[config.mk]
export PLATFORM = ihp-sg13g2
export DESIGN_NAME = mc_ctrl_fsm_flat
export DESIGN_NICKNAME = d
export VERILOG_FILES = /design/src/rtl/mc_ctrl_fsm_if.sv /design/src/rtl/mc_ctrl_fsm.sv /design/src/flat_wrapper.sv
export SDC_FILE = /design/constraint.sdc
export NUM_CORES = 1
export LEC_CHECK = 0
export BUFFER_PORTS_ARGS = -buffer_cell sg13g2_buf_1
export CORE_MARGIN = 35
export CORE_UTILIZATION = 25
export CTS_BUF_LIST = sg13g2_buf_4 sg13g2_buf_8
export CTS_CLUSTER_SIZE = 5
export DETAILED_ROUTE_END_ITERATION = 10
export RECOVER_POWER = 25
export SYNTH_ARGS = -nofsm -noshare
export SYNTH_HDL_FRONTEND = slang
export SYNTH_SLANG_ARGS = --single-unit
[constraint.sdc]
create_clock -name clk -period 2.1 [get_ports clk]
set_clock_uncertainty 0.2 [all_clocks]
set_input_delay 0.315 -clock clk [delete_from_list [all_inputs] [get_ports clk]]
set_output_delay 0.315 -clock clk [all_outputs]
set_load 0.05 [all_outputs]
[src/rtl/mc_ctrl_fsm_if.sv]
// Instruction/data memory handshake bundle for the multi-cycle control sequencer.
interface mc_ctrl_fsm_if;
  logic [31:0] inst;
  logic        imem_valid;
  logic        imem_req;
  logic        dmem_req;
  logic        dmem_we;
  logic        dmem_ack;

  modport master (
    output imem_req, dmem_req, dmem_we,
    input  inst, imem_valid, dmem_ack
  );

  modport slave (
    input  imem_req, dmem_req, dmem_we,
    output inst, imem_valid, dmem_ack
  );
endinterface

[src/rtl/mc_ctrl_fsm.sv]
// Multi-cycle control sequencer: fetch, decode, execute, variable-latency memory access, sticky trap.
module mc_ctrl_fsm #(
  parameter int unsigned MEM_TIMEOUT = 255,
  parameter int unsigned TO_W        = 8,
  parameter int unsigned CNT_W       = 32
) (
  input  logic             clk,
  input  logic             rst,
  mc_ctrl_fsm_if.master    bus,
  output logic             pc_en,
  output logic             reg_write,
  output logic             result_src,
  output logic             alu_src,
  output logic             link,
  output logic [1:0]       pc_src,
  output logic [1:0]       imm_src,
  output logic [2:0]       alu_op,
  output logic             sel,
  output logic             retire,
  output logic [CNT_W-1:0] instret,
  output logic             fault,
  output logic [1:0]       fault_code
);

  typedef enum logic [1:0] {S_FETCH, S_EXEC, S_MEM, S_TRAP} state_t;
  typedef enum logic [2:0] {C_NONE, C_R, C_I, C_LOAD, C_STORE, C_BRANCH, C_JAL, C_JALR} cls_t;

  state_t          state, next;
  cls_t            cls_q, dec_cls;
  logic            dec_legal;
  logic [TO_W-1:0] to_cnt;
  logic            timeout;

  logic [6:0] opcode;
  logic [2:0] funct3;
  logic [6:0] funct7;
  logic       unused_inst_bits;

  assign opcode           = bus.inst[6:0];
  assign funct3           = bus.inst[14:12];
  assign funct7           = bus.inst[31:25];
  assign unused_inst_bits = ^{bus.inst[24:15], bus.inst[11:7]};
  assign timeout          = (to_cnt == TO_W'(MEM_TIMEOUT - 1));

  // Decode the live instruction into a legality flag and an operation class.
  always_comb begin
    dec_legal = 1'b0;
    dec_cls   = C_NONE;
    case (opcode)
      7'b0110011: begin
        dec_legal = (funct7 == 7'b0000000) ||
                    (funct7 == 7'b0100000 && (funct3 == 3'b000 || funct3 == 3'b101));
        dec_cls   = C_R;
      end
      7'b0010011: begin
        if (funct3 == 3'b001)      dec_legal = (funct7 == 7'b0000000);
        else if (funct3 == 3'b101) dec_legal = (funct7 == 7'b0000000) || (funct7 == 7'b0100000);
        else                       dec_legal = 1'b1;
        dec_cls = C_I;
      end
      7'b0000011: begin dec_legal = (funct3 == 3'b010); dec_cls = C_LOAD;  end
      7'b0100011: begin dec_legal = (funct3 == 3'b010); dec_cls = C_STORE; end
      7'b1100011: begin
        dec_legal = (funct3 == 3'b000) || (funct3 == 3'b001);
        dec_cls   = C_BRANCH;
      end
      7'b1101111: begin dec_legal = 1'b1;               dec_cls = C_JAL;  end
      7'b1100111: begin dec_legal = (funct3 == 3'b000); dec_cls = C_JALR; end
      default: ;
    endcase
  end

  // State register.
  always_ff @(posedge clk) begin
    if (rst) state <= S_FETCH;
    else     state <= next;
  end

  // Next-state selection; ack wins over timeout in the same MEM cycle.
  always_comb begin
    next = state;
    case (state)
      S_FETCH: if (bus.imem_valid) next = dec_legal ? S_EXEC : S_TRAP;
      S_EXEC:  next = (cls_q == C_LOAD || cls_q == C_STORE) ? S_MEM : S_FETCH;
      S_MEM:   if (bus.dmem_ack) next = S_FETCH;
               else if (timeout) next = S_TRAP;
      S_TRAP:  next = S_TRAP;
      default: next = S_FETCH;
    endcase
  end

  // Class latch, memory timeout counter, retire counter and sticky fault.
  always_ff @(posedge clk) begin
    if (rst) begin
      cls_q      <= C_NONE;
      to_cnt     <= '0;
      instret    <= '0;
      fault      <= 1'b0;
      fault_code <= 2'b00;
    end else begin
      if (state == S_FETCH && bus.imem_valid) begin
        if (dec_legal) begin
          cls_q <= dec_cls;
        end else begin
          fault      <= 1'b1;
          fault_code <= 2'b01;
        end
      end
      if (state == S_EXEC) to_cnt <= '0;
      if (state == S_MEM && !bus.dmem_ack) begin
        to_cnt <= to_cnt + 1'b1;
        if (timeout) begin
          fault      <= 1'b1;
          fault_code <= 2'b10;
        end
      end
      if (retire) instret <= instret + 1'b1;
    end
  end

  // Controls from the latched class plus live inst fields; strobes per state, all killed by rst.
  always_comb begin
    bus.imem_req = 1'b0;
    bus.dmem_req = 1'b0;
    bus.dmem_we  = 1'b0;
    pc_en        = 1'b0;
    reg_write    = 1'b0;
    retire       = 1'b0;
    result_src   = 1'b0;
    alu_src      = 1'b0;
    link         = 1'b0;
    pc_src       = 2'b00;
    imm_src      = 2'b00;
    alu_op       = 3'b000;
    sel          = 1'b0;
    if (state == S_EXEC || state == S_MEM) begin
      case (cls_q)
        C_R:      begin alu_op = funct3; sel = bus.inst[30]; end
        C_I:      begin
          alu_src = 1'b1;
          alu_op  = funct3;
          sel     = (funct3 == 3'b101) && bus.inst[30];
        end
        C_LOAD:   begin alu_src = 1'b1; result_src = 1'b1; end
        C_STORE:  begin alu_src = 1'b1; imm_src = 2'b01; end
        C_BRANCH: begin imm_src = 2'b10; sel = 1'b1; pc_src = 2'b11; end
        C_JAL:    begin imm_src = 2'b11; pc_src = 2'b01; link = 1'b1; end
        C_JALR:   begin alu_src = 1'b1; pc_src = 2'b10; link = 1'b1; end
        default: ;
      endcase
    end
    case (state)
      S_FETCH: bus.imem_req = 1'b1;
      S_EXEC: if (cls_q != C_LOAD && cls_q != C_STORE) begin
        pc_en     = 1'b1;
        retire    = 1'b1;
        reg_write = (cls_q == C_R) || (cls_q == C_I) || (cls_q == C_JAL) || (cls_q == C_JALR);
      end
      S_MEM: begin
        bus.dmem_req = 1'b1;
        bus.dmem_we  = (cls_q == C_STORE);
        if (bus.dmem_ack) begin
          pc_en     = 1'b1;
          retire    = 1'b1;
          reg_write = (cls_q == C_LOAD);
        end
      end
      default: ;
    endcase
    if (rst) begin
      pc_en        = 1'b0;
      reg_write    = 1'b0;
      bus.dmem_req = 1'b0;
      bus.dmem_we  = 1'b0;
      retire       = 1'b0;
    end
  end

endmodule

[src/flat_wrapper.sv]
// flat-port wrapper written by rule: the top's interface ports become plain ports
module mc_ctrl_fsm_flat 
#(
  parameter int unsigned MEM_TIMEOUT = 255,
  parameter int unsigned TO_W        = 8,
  parameter int unsigned CNT_W       = 32
)
  (clk, rst, pc_en, reg_write, result_src, alu_src, link, pc_src, imm_src, alu_op, sel, retire, instret, fault, fault_code, bus_imem_req, bus_dmem_req, bus_dmem_we, bus_inst, bus_imem_valid, bus_dmem_ack);
  mc_ctrl_fsm_if bus_i ();
  input  logic clk;
  input  logic rst;
  output logic pc_en;
  output logic reg_write;
  output logic result_src;
  output logic alu_src;
  output logic link;
  output logic [1:0] pc_src;
  output logic [1:0] imm_src;
  output logic [2:0] alu_op;
  output logic sel;
  output logic retire;
  output logic [CNT_W-1:0] instret;
  output logic fault;
  output logic [1:0] fault_code;
  output wire logic [$bits(bus_i.imem_req)-1:0] bus_imem_req;
  output wire logic [$bits(bus_i.dmem_req)-1:0] bus_dmem_req;
  output wire logic [$bits(bus_i.dmem_we)-1:0] bus_dmem_we;
  input wire logic [$bits(bus_i.inst)-1:0] bus_inst;
  input wire logic [$bits(bus_i.imem_valid)-1:0] bus_imem_valid;
  input wire logic [$bits(bus_i.dmem_ack)-1:0] bus_dmem_ack;
  assign bus_imem_req = bus_i.imem_req;
  assign bus_dmem_req = bus_i.dmem_req;
  assign bus_dmem_we = bus_i.dmem_we;
  assign bus_i.inst = bus_inst;
  assign bus_i.imem_valid = bus_imem_valid;
  assign bus_i.dmem_ack = bus_dmem_ack;
  mc_ctrl_fsm #(.MEM_TIMEOUT(MEM_TIMEOUT), .TO_W(TO_W), .CNT_W(CNT_W)) u_core (.clk(clk), .rst(rst), .bus(bus_i), .pc_en(pc_en), .reg_write(reg_write), .result_src(result_src), .alu_src(alu_src), .link(link), .pc_src(pc_src), .imm_src(imm_src), .alu_op(alu_op), .sel(sel), .retire(retire), .instret(instret), .fault(fault), .fault_code(fault_code));
endmodule
==> key figures, run 1 <==
Power and ir drop
  – PD cells: 305 mW/mm2
  – Worst vdd ir: 6.20 mV
  – Tot Pwr: 1930 uW
  – LEAKAGE: 0.878 uW

Layout
  – Share of cells above drive strength 1: 4.01%
  – Final layout net count: 512
  – Post-layout util: 31.5%
  – Area delta synth->final: 21.5%
  – N_diodes: 0

Timing
  – Fmax: 0.529 GHz
  – TNS Setup: 0 ps
  – Final Slew Violations: 0
  – Final Cycle Share: 90.1%
  – Slew headroom: 84.5%
  – Final setup vio count: 0
  – Worst slew pin tran: 389 ps
  – Max-fanout violation count: 0
  – Final Hold Vio Count: 0
  – RSZ-0062 raised after global routing: false
  – Fin crit period: 1890 ps

Global routing
  – Initial antenna violation count: 0
  – First-pass GRT wire length: 17.8 mm
  – Largest net degree at the start of global routing: 9
  – Grt ovf: 0
  – Vias in the first global route: 2,616
  – GRT Total Usage: 3.44%

Synth
  – Most instantiated cells after synthesis: 51 x nor2_1, 48 x dfrbpq_1, 23 x xnor2_1, 21 x nand2_1, 21 x nand3_1
  – Synthesized cell area: 0.00522 mm2
  – Mux cell area share after synthesis: 1.39%
  – Synth warnings: 1
  – Register area share after synthesis: 45.1%
  – Gate Count Post-Synth: 341
  – Xor/xnor share of the synthesized area: 8.63%
  – Main combinational cell family by area after synthesis: simple AND/OR/NAND/NOR gates
  – Synth cell types: 34
  – Share of the synthesized area in the top cell type: 45.1%
  – Top-count cell post-synth: nor2_1
  – Compound-Gate Fraction of Synth Area: 8.38%
  – Area contributors post-synth: dfrbpq_1 45%, nor2_1 7.1%, xnor2_1 6.4%
  – Synth Area per Inst: 15.3 um2
  – Fraction of the mapped netlist area in simple logic gates: 31.8%
  – Synth Register Bits: 48
  – Cell accounting for the most synthesized area: dfrbpq_1
  – Main synth FF type: dfrbpq_1

Min path
  – Worst Hold Class: reg2reg
  – Hold EP: u_core.fault_code[0]$_SDFF_PP0_
  – Hold path depth: 2
  – Hold path startpoint: u_core.fault_code[0]$_SDFF_PP0_

CTS
  – Post-CTS resize count: 0
  – Clk root buf: buf_8
  – Clock tree buffer depth: 2
  – CTS tree: done
  – Clock-pin slew on the worst setup and hold paths: 30 ps
  – CTS sink cnt: 48
  – CTS buffer count: 9
  – H-tree levels: 3
  – Clock latency on the worst-skew pair: 170 ps

Worst setup path
  – Worst Setup End Kind: output port
  – Slowest-stage cell, CP: dfrbpq_1
  – Req. time, crit path: 1580 ps
  – Critical path fanouts, max: 7
  – Worst R2R Path Depth: 8
  – R2r endpoint: u_core.instret[31]$_SDFFE_PP0P_
  – Cell mode on critical path: buf_1
  – Reg2reg setup slack: 240 ps
  – Startpoint Class: register
  – Critical R2R Launch: u_core.cls_q[1]$_SDFFE_PP0P_
  – CP max stage delay: 240 ps
  – WP data arrival: 1380 ps
  – Crit Path Class: reg2out
  – Crit path cell chain: nor2b_2, buf_1, nor2_1, nor3_1, and2_1, buf_1

Drt
  – Total number of vias: 2,566
  – ANT nets after route: 0
  – Drt via density: 5.41
  – Starting DRT DRC Count: 154
  – DRT Pass-1 Iters: 4
  – Wire length per cell: 24.6 um
  – DRC errors left: 0
  – Final wirelength: 11.7 mm

Outcome
  – Outcome: finished, final reports clean

Floorplanning
  – Die Wd: 214 um
  – Die area: 0.0460 mm2
  – I/O Pins: 88
  – Starting Density: 25.9%
  – Core ar.: 0.0201 mm2
  – # rows: 37
  – N_taps: 0
  – Die H: 214 um

Job
  – Max-cap viol count: 0

Place
  – Gp weighted congestion: 0.495
  – HPWL Detailed: 9.83 mm
  – Port Buf Inserts: 72
==> worst max-delay path by stage <==
stage | startpoint | to | slack, ps | cells after the start
finish | u_core.state[1]$_SDFFE_PP0P_ | alu_op[0] | 210 | 6
floorplan | u_core.instret[10]$_SDFFE_PP0P_ | u_core.instret[31]$_SDFFE_PP0P_ | 390 | 7
global placement | u_core.cls_q[1]$_SDFFE_PP0P_ | u_core.instret[31]$_SDFFE_PP0P_ | 260 | 7
CTS | u_core.cls_q[2]$_SDFFE_PP0P_ | pc_en | 50 | 5
detailed placement | u_core.cls_q[1]$_SDFFE_PP0P_ | u_core.instret[17]$_SDFFE_PP0P_ | 220 | 7
global route | u_core.state[1]$_SDFFE_PP0P_ | alu_op[0] | 40 | 6
==> placed cells by master (no fill, tap or decap), types with 12 or more instances in the layout <==
master / count
a21oi_1: 14
tiehi: 48
nor2_1: 51
xnor2_1: 23
nor3_1: 12
nand2_1: 21
dfrbpq_1: 48
nor4_1: 17
nand3_1: 21
inv_1: 15
buf_1: 87
o21ai_1: 15
==> area by class of cell <==
cell class,count,area (um2)
Sequential cell,48,2350
Inverter,16,88.9
Multi-Input combinational cell,261,2620
Tie cell,48,348
Clock buffer,9,212
Fill cell,1364,13800
Timing Repair Buffer,92,717
==> cell families after synthesis <==
kind of cell           Yosys count
multiplexers                     4
XOR/XNOR                        31
buffers and inverters           31
other                            1
AO/OA/AOI/OAI                   43
flip-flops                      48
AND/OR/NAND/NOR                183
==> metrics by stage <==
| step | worst slack (ps) | instances | cell area [um2] | hold WS (ps) |
|---|---|---|---|---|
| after CTS | 49.0 | 471 | 6310 | 107 |
| after floorplan | 386 | 388 | 5560 | 97.1 |
| after detailed placement | 221 | 462 | 6100 | 97.5 |
| final | 208 | 474 | 6340 | 103 |
| after global routing | 40.3 | 474 | 6340 | 127 |
| after global placement | 264 | 462 | 6100 | 96.4 |
==> sequential cells by signal (all words and copies together) (netlist names) <==
signal	cells
u_core.state	2
u_core.instret	32
u_core.to_cnt	8
u_core.fault_code	2
u_core.fault	1
u_core.cls_q	3
==> worst max-delay path: cells and delay by family (launching register included) <==
| kind | cells | cell delay [ps] |
|---|---|---|
| simple gates | 4 | 600 |
| buf+inv | 2 | 370 |
| flops | 1 | 240 |
==> routing by layer <==
metal | global-route usage [%] | up-vias | wire length (um)
Metal1 | - | 1434 | -
Metal2 | 9.75 | 1107 | 7230
Metal3 | 4.58 | 25 | 4190
Metal4 | 0 | 0 | 238
Metal5 | 0 | - | 0
==> report_power, final <==
group / switching, uW / internal, uW / total, uW
combinational: 95.2 / 43.0 / 138
sequential: 5.90 / 1250 / 1260
clock: 220 / 315 / 535
==> what timing repair did <==
item / CTS / global route
setup buffers: 0 / 3
endpoints found under the hold margin: 0 / 0
setup endpoints to repair: 0 / 2
hold buffers: 0 / 0
Power figures use the tool's default switching activity.
==> run 2: changes to the inputs <==
--- a/config.mk
+++ b/config.mk
@@ -9,3 +9,3 @@
 export CORE_MARGIN = 35
-export CORE_UTILIZATION = 25
+export CORE_UTILIZATION = 45
 export CTS_BUF_LIST = sg13g2_buf_4 sg13g2_buf_8
@@ -13,2 +13,3 @@
 export DETAILED_ROUTE_END_ITERATION = 10
+export PLACE_DENSITY = 0.7
 export RECOVER_POWER = 25
==> constraint.sdc (replaced) <==
create_clock -name clk -period 2.1 [get_ports clk]
set_clock_uncertainty 0.2 [all_clocks]
set_input_delay 0.105 -clock clk [delete_from_list [all_inputs] [get_ports clk]]
set_output_delay 0.105 -clock clk [all_outputs]
set_load 0.05 [all_outputs]
==> run 2 against run 1 <==
Net effect: hold slack worse by 63 ps; total power down 10%; non-clock buffer count up 4; first-iteration DRC count down 43%; final cell count up 0.84%; sequential share of layout area up 0.28 points; wire length down 1.8%; cell area down 0.74%; via count up 3.2%; register-to-register slack better by 50 ps; utilization up 26 points; largest power group unchanged; highest routed layer unchanged.
==> key figures, run 2 (synthesized netlist as in run 1, its figures left out) <==
Drt
  – DRC errors left: 0
  – DRT Pass-1 Iters: 4
  – Metal3 routed WL: 4.64 mm
  – Total number of vias: 2,647
  – Final wirelength: 11.4 mm
  – Starting DRT DRC Count: 88
  – DRT Metal2 WL: 6.55 mm
  – Drt via density: 5.54
  – Wire length per cell: 23.9 um
  – ANT nets after route: 0
  – Metal4 wire len: 249 um

Timing
  – RSZ-0062 raised after global routing: false
  – Worst slew pin tran: 401 ps
  – TNS Setup: 0 ps
  – Final Slew Violations: 0
  – Max-fanout violation count: 0
  – Slew headroom: 84.0%
  – Fin crit period: 1830 ps
  – Final setup vio count: 0
  – Fmax: 0.547 GHz
  – Final Hold Vio Count: 0
  – Final Cycle Share: 87.1%

CTS
  – CTS buffer count: 9
  – Clock tree buffer depth: 2
  – Clock-pin slew on the worst setup and hold paths: 50 ps
  – CTS tree: done
  – Clk root buf: buf_4
  – Clock latency on the worst-skew pair: 240 ps
  – H-tree levels: 3
  – CTS sink cnt: 48

Place
  – Gp weighted congestion: 0.505
  – Cell Area, Placed: 0.00606 mm2
  – Cell count after placement: 463
  – Port Buf Inserts: 72
  – HPWL Detailed: 9.31 mm

Power and ir drop
  – PD cells: 276 mW/mm2
  – LEAKAGE: 0.306 uW
  – Worst vdd ir: 1.99 mV

Global routing
  – Grt ovf: 0
  – Largest net degree at the start of global routing: 9
  – Initial antenna violation count: 0
  – Vias in the first global route: 2,656
  – First-pass GRT wire length: 17.7 mm
  – GRT Total Usage: 4.97%

Layout
  – Most common cell after layout, fill and taps aside: buf_1
  – Share of cells above drive strength 1: 2.93%
  – Post-route cell area: 0.00629 mm2
  – Fin cells: 478
  – N_diodes: 0
  – Largest regs: u_core.instret (32), u_core.to_cnt (8), u_core.cls_q (3)
  – Largest register FFs: 32
  – Area delta synth->final: 20.6%
  – Biggest register: u_core.instret
  – Final layout net count: 516
  – Most frequent cells in the layout: 90 x buf_1, 51 x nor2_1, 48 x dfrbpq_1, 48 x tiehi, 23 x xnor2_1

Floorplanning
  – Starting Density: 47.5%
  – Die area: 0.0316 mm2
  – N_taps: 0
  – I/O Pins: 88
  – Core ar.: 0.0110 mm2
  – # rows: 27
  – Die Wd: 178 um
  – Die H: 178 um

Worst setup path
  – Startpoint Class: register
  – WP data arrival: 1520 ps
  – Crit Path Class: reg2out
  – Worst Setup End Kind: output port
  – Req. time, crit path: 1790 ps
  – Critical path fanouts, max: 8

Outcome
  – Outcome: finished, final reports clean

Job
  – Max-cap viol count: 0

Min path
  – Worst Hold Class: in2reg
==> run 2: stage by stage <==
stage	utilization (%)	hold slack (ps)	setup WS [ps]	power (uW)
floorplan	-	33.8	386	1360
finish	57.3	39.5	272	1740
detailed placement	55.2	99.9	275	1400
CTS	57.3	16.7	218	1750
global placement	55.2	96.0	295	1400
global route	57.3	37.2	90.6	1800
==> run 2: critical path, stage by stage (launching register included) <==
cell,delay (ps)
dfrbpq_1,270
nor2b_1,220
a221oi_1,170
o21ai_1,280
inv_2,140
buf_1,210
==> run 2: final timing paths <==
kind                                   startpoint                         endpoint  slack, ps  cells after the start
hold / removal                        bus_inst[5]     u_core.cls_q[2]$_SDFFE_PP0P_         40                      4
hold reg to reg   u_core.fault_code[1]$_SDFF_PP0_  u_core.fault_code[1]$_SDFF_PP0_        110                      2
setup / recovery     u_core.cls_q[2]$_SDFFE_PP0P_                            pc_en        270                      5
setup reg to reg     u_core.cls_q[1]$_SDFFE_PP0P_  u_core.instret[11]$_SDFFE_PP0P_        290                      7
==> run 2: power breakdown <==
part | internal [uW] | switching (uW) | total (uW)
Combinational | 41.9 | 94.3 | 136
Clock | 157 | 190 | 348
Sequential | 1250 | 6.30 | 1250
Total | 1450 | 291 | 1740
==> run 2: final cells by class <==
class | instances | area [um2]
clock buffer | 9 | 131
fill | 642 | 4680
inverter | 16 | 88.9
multi-input combinational | 261 | 2620
sequential | 48 | 2350
tie | 48 | 348
timing repair buffer | 96 | 751
==> run 2: metal layers <==
layer   vias up  global-route usage [%]  part of all wire (%)
Metal1     1443                       -                     -
Metal2     1166                    13.4                    57
Metal3       38                    7.15                    41
Metal4        0                       0                   2.2
Metal5        -                       0                     0
==> run 2: repair_timing <==
item | CTS | global route
hold endpoints to repair | 4 | 0
setup buffers | 0 | 0
hold buffers | 6 | 0
resized for setup | 0 | 0
==> run 3: changes to the inputs <==
Settings changed: CELL_PAD_IN_SITES_DETAIL_PLACEMENT set to 0, CELL_PAD_IN_SITES_GLOBAL_PLACEMENT set to 2, CORE_UTILIZATION 45 to 34, MAX_ROUTING_LAYER set to Metal4, PLACE_DENSITY 0.7 to unset, PLACE_DENSITY_LB_ADDON set to 0.1.
==> run 3 against run 2 <==
Net effect: wire length grew 2.8%; sequential share of layout area is essentially flat; clock-buffer cell count is the same; largest power group unchanged; critical path depth grew 1; flip-flop and latch count is the same; utilization shrank 15 points; cell area is essentially flat; first-iteration DRC count grew 34%; worst setup slack gained 43 ps; global-route usage grew 1.0 points; die area grew 19%.
==> key figures, run 3 (synthesized netlist as in run 1, its figures left out) <==
Outcome
  – Outcome: finished, final reports clean

Min path
  – Worst Hold Class: in2reg
  – Hold path depth: 4
  – Hold path startpoint: bus_inst[5]
  – Hold EP: u_core.cls_q[2]$_SDFFE_PP0P_

Drt
  – ANT nets after route: 0
  – DRC errors left: 0
  – Starting DRT DRC Count: 118
  – DRT Pass-1 Iters: 4
  – Wire length per cell: 24.6 um
  – Total number of vias: 2,509
  – Drt via density: 5.25
  – Final wirelength: 11.8 mm

Layout
  – Most frequent cells in the layout: 89 x buf_1, 51 x nor2_1, 48 x dfrbpq_1, 48 x tiehi, 23 x xnor2_1
  – Register Area: 0.00235 mm2
  – Area delta synth->final: 20.6%
  – Post-layout util: 42.2%
  – Final layout net count: 516
  – Fillers: 968
  – Biggest register: u_core.instret
  – Largest regs: u_core.instret (32), u_core.to_cnt (8), u_core.cls_q (3)
  – Most common cell after layout, fill and taps aside: buf_1
  – Share of cells above drive strength 1: 3.14%
  – N_diodes: 0
  – Multi-input logic area: 0.00262 mm2
  – Largest register FFs: 32

Timing
  – Slew headroom: 82.9%
  – Max-fanout violation count: 0
  – Worst slew pin tran: 428 ps
  – Final Hold Vio Count: 0
  – Fin crit period: 1790 ps
  – Final Cycle Share: 85.0%
  – RSZ-0062 raised after global routing: false
  – Fmax: 0.560 GHz
  – WHS: 32.6 ps
  – TNS Setup: 0 ps
  – Final setup margin: 314 ps
  – Final setup vio count: 0
  – Final Slew Violations: 0

Worst setup path
  – Req. time, crit path: 1790 ps
  – R2r endpoint: u_core.instret[12]$_SDFFE_PP0P_
  – Critical R2R Launch: u_core.cls_q[1]$_SDFFE_PP0P_
  – Reg2reg setup slack: 330 ps
  – Worst Setup End Kind: output port
  – Critical path fanouts, max: 8
  – Crit Path Class: reg2out
  – Worst R2R Path Depth: 8
  – Startpoint Class: register
  – WP data arrival: 1480 ps

Power and ir drop
  – Sequential Power Share: 71.8%
  – Tot Pwr: 1740 uW
  – Clock network power share: 20.4%
  – Pint: 1450 uW
  – Comb pwr share: 7.8%
  – Worst vdd ir: 7.56 mV
  – PD cells: 277 mW/mm2
  – Sw Share: 17.1%
  – Switch Pwr: 297 uW
  – LEAKAGE: 0.550 uW

Job
  – Max-cap viol count: 0

CTS
  – CTS buffer count: 9
  – Clock latency on the worst-skew pair: 240 ps
  – Clock-pin slew on the worst setup and hold paths: 50 ps
  – Clk root buf: buf_4
  – Post-CTS resize count: 0
  – Setup Fix Bufs, Post-CTS: 0
  – Cts hold-fix bufs: 6
  – Clock tree buffer depth: 2
  – CTS sink cnt: 48
  – CTS tree: done
  – H-tree levels: 3

Global routing
  – GRT Total Usage: 5.98%
  – Initial antenna violation count: 0
  – Largest net degree at the start of global routing: 9
  – Grt ovf: 0
  – Vias in the first global route: 2,738
  – First-pass GRT wire length: 18.1 mm

Floorplanning
  – N_taps: 0
  – Core ar.: 0.0149 mm2
  – Die area: 0.0376 mm2
  – Die Wd: 194 um
  – # rows: 32
  – Starting Density: 35.0%
  – Die H: 194 um
  – I/O Pins: 88

Place
  – Port Buf Inserts: 72
  – DP Worst Slack: 292 ps
  – Gp weighted congestion: 0.606
  – HPWL Detailed: 9.59 mm
==> run 3: cell types whose count changed in the layout (fill, tap and decap cells not counted) <==
cell / before / now
buf_1: 90 / 89
buf_2: 0 / 1
==> run 3: power groups by stage <==
stage | sequential [uW] | combinational (uW) | clock, uW
final | 1250 | 136 | 356
after global routing | 1250 | 153 | 413
after CTS | 1250 | 139 | 378
after detailed placement | 1270 | 133 | 0
after global placement | 1270 | 132 | 0
after floorplan | 1280 | 77.5 | 0
==> run 3: worst max path at each step <==
stage,startpoint,to,slack [ps],cells after the start
2_1_floorplan,u_core.instret[10]$_SDFFE_PP0P_,u_core.instret[31]$_SDFFE_PP0P_,390,7
3_3_place_gp,u_core.cls_q[1]$_SDFFE_PP0P_,u_core.instret[10]$_SDFFE_PP0P_,300,8
3_5_place_dp,u_core.cls_q[1]$_SDFFE_PP0P_,u_core.instret[10]$_SDFFE_PP0P_,290,8
4_1_cts,u_core.state[1]$_SDFFE_PP0P_,alu_op[1],260,6
5_1_grt,u_core.cls_q[1]$_SDFFE_PP0P_,u_core.instret[14]$_SDFFE_PP0P_,150,8
6_report,u_core.state[1]$_SDFFE_PP0P_,alu_op[1],310,6
==> run 3: cell type report <==
type,count,share of cell area [%]
flip-flops and latches,48,37.4
multi-input cells,261,41.6
tie cells,48,5.54
repair buffers,96,12.0
clock buffers,9,2.08
inverters,16,1.41
==> run 3: critical path, stage by stage, from the launching register on <==
cell,delay (ps)
dfrbpq_1,260
nor2b_2,150
buf_1,190
nor2_1,130
nor3_1,190
and2_1,130
buf_1,210
==> run 3: per-layer routing <==
| layer | global-route usage, % | vias up | wire length (um) |
|---|---|---|---|
| Metal5 | - | - | 0 |
| Metal4 | 0 | 0 | 29 |
| Metal3 | 6.63 | 8 | 4970 |
| Metal2 | 11.1 | 1060 | 6760 |
| Metal1 | - | 1441 | - |
==> run 3: through the flow <==
stage / cells / cell area (um2)
after floorplan: 388 / 5560
after global placement: 463 / 6060
after detailed placement: 463 / 6060
after CTS: 478 / 6290
after global routing: 478 / 6290
final: 478 / 6290
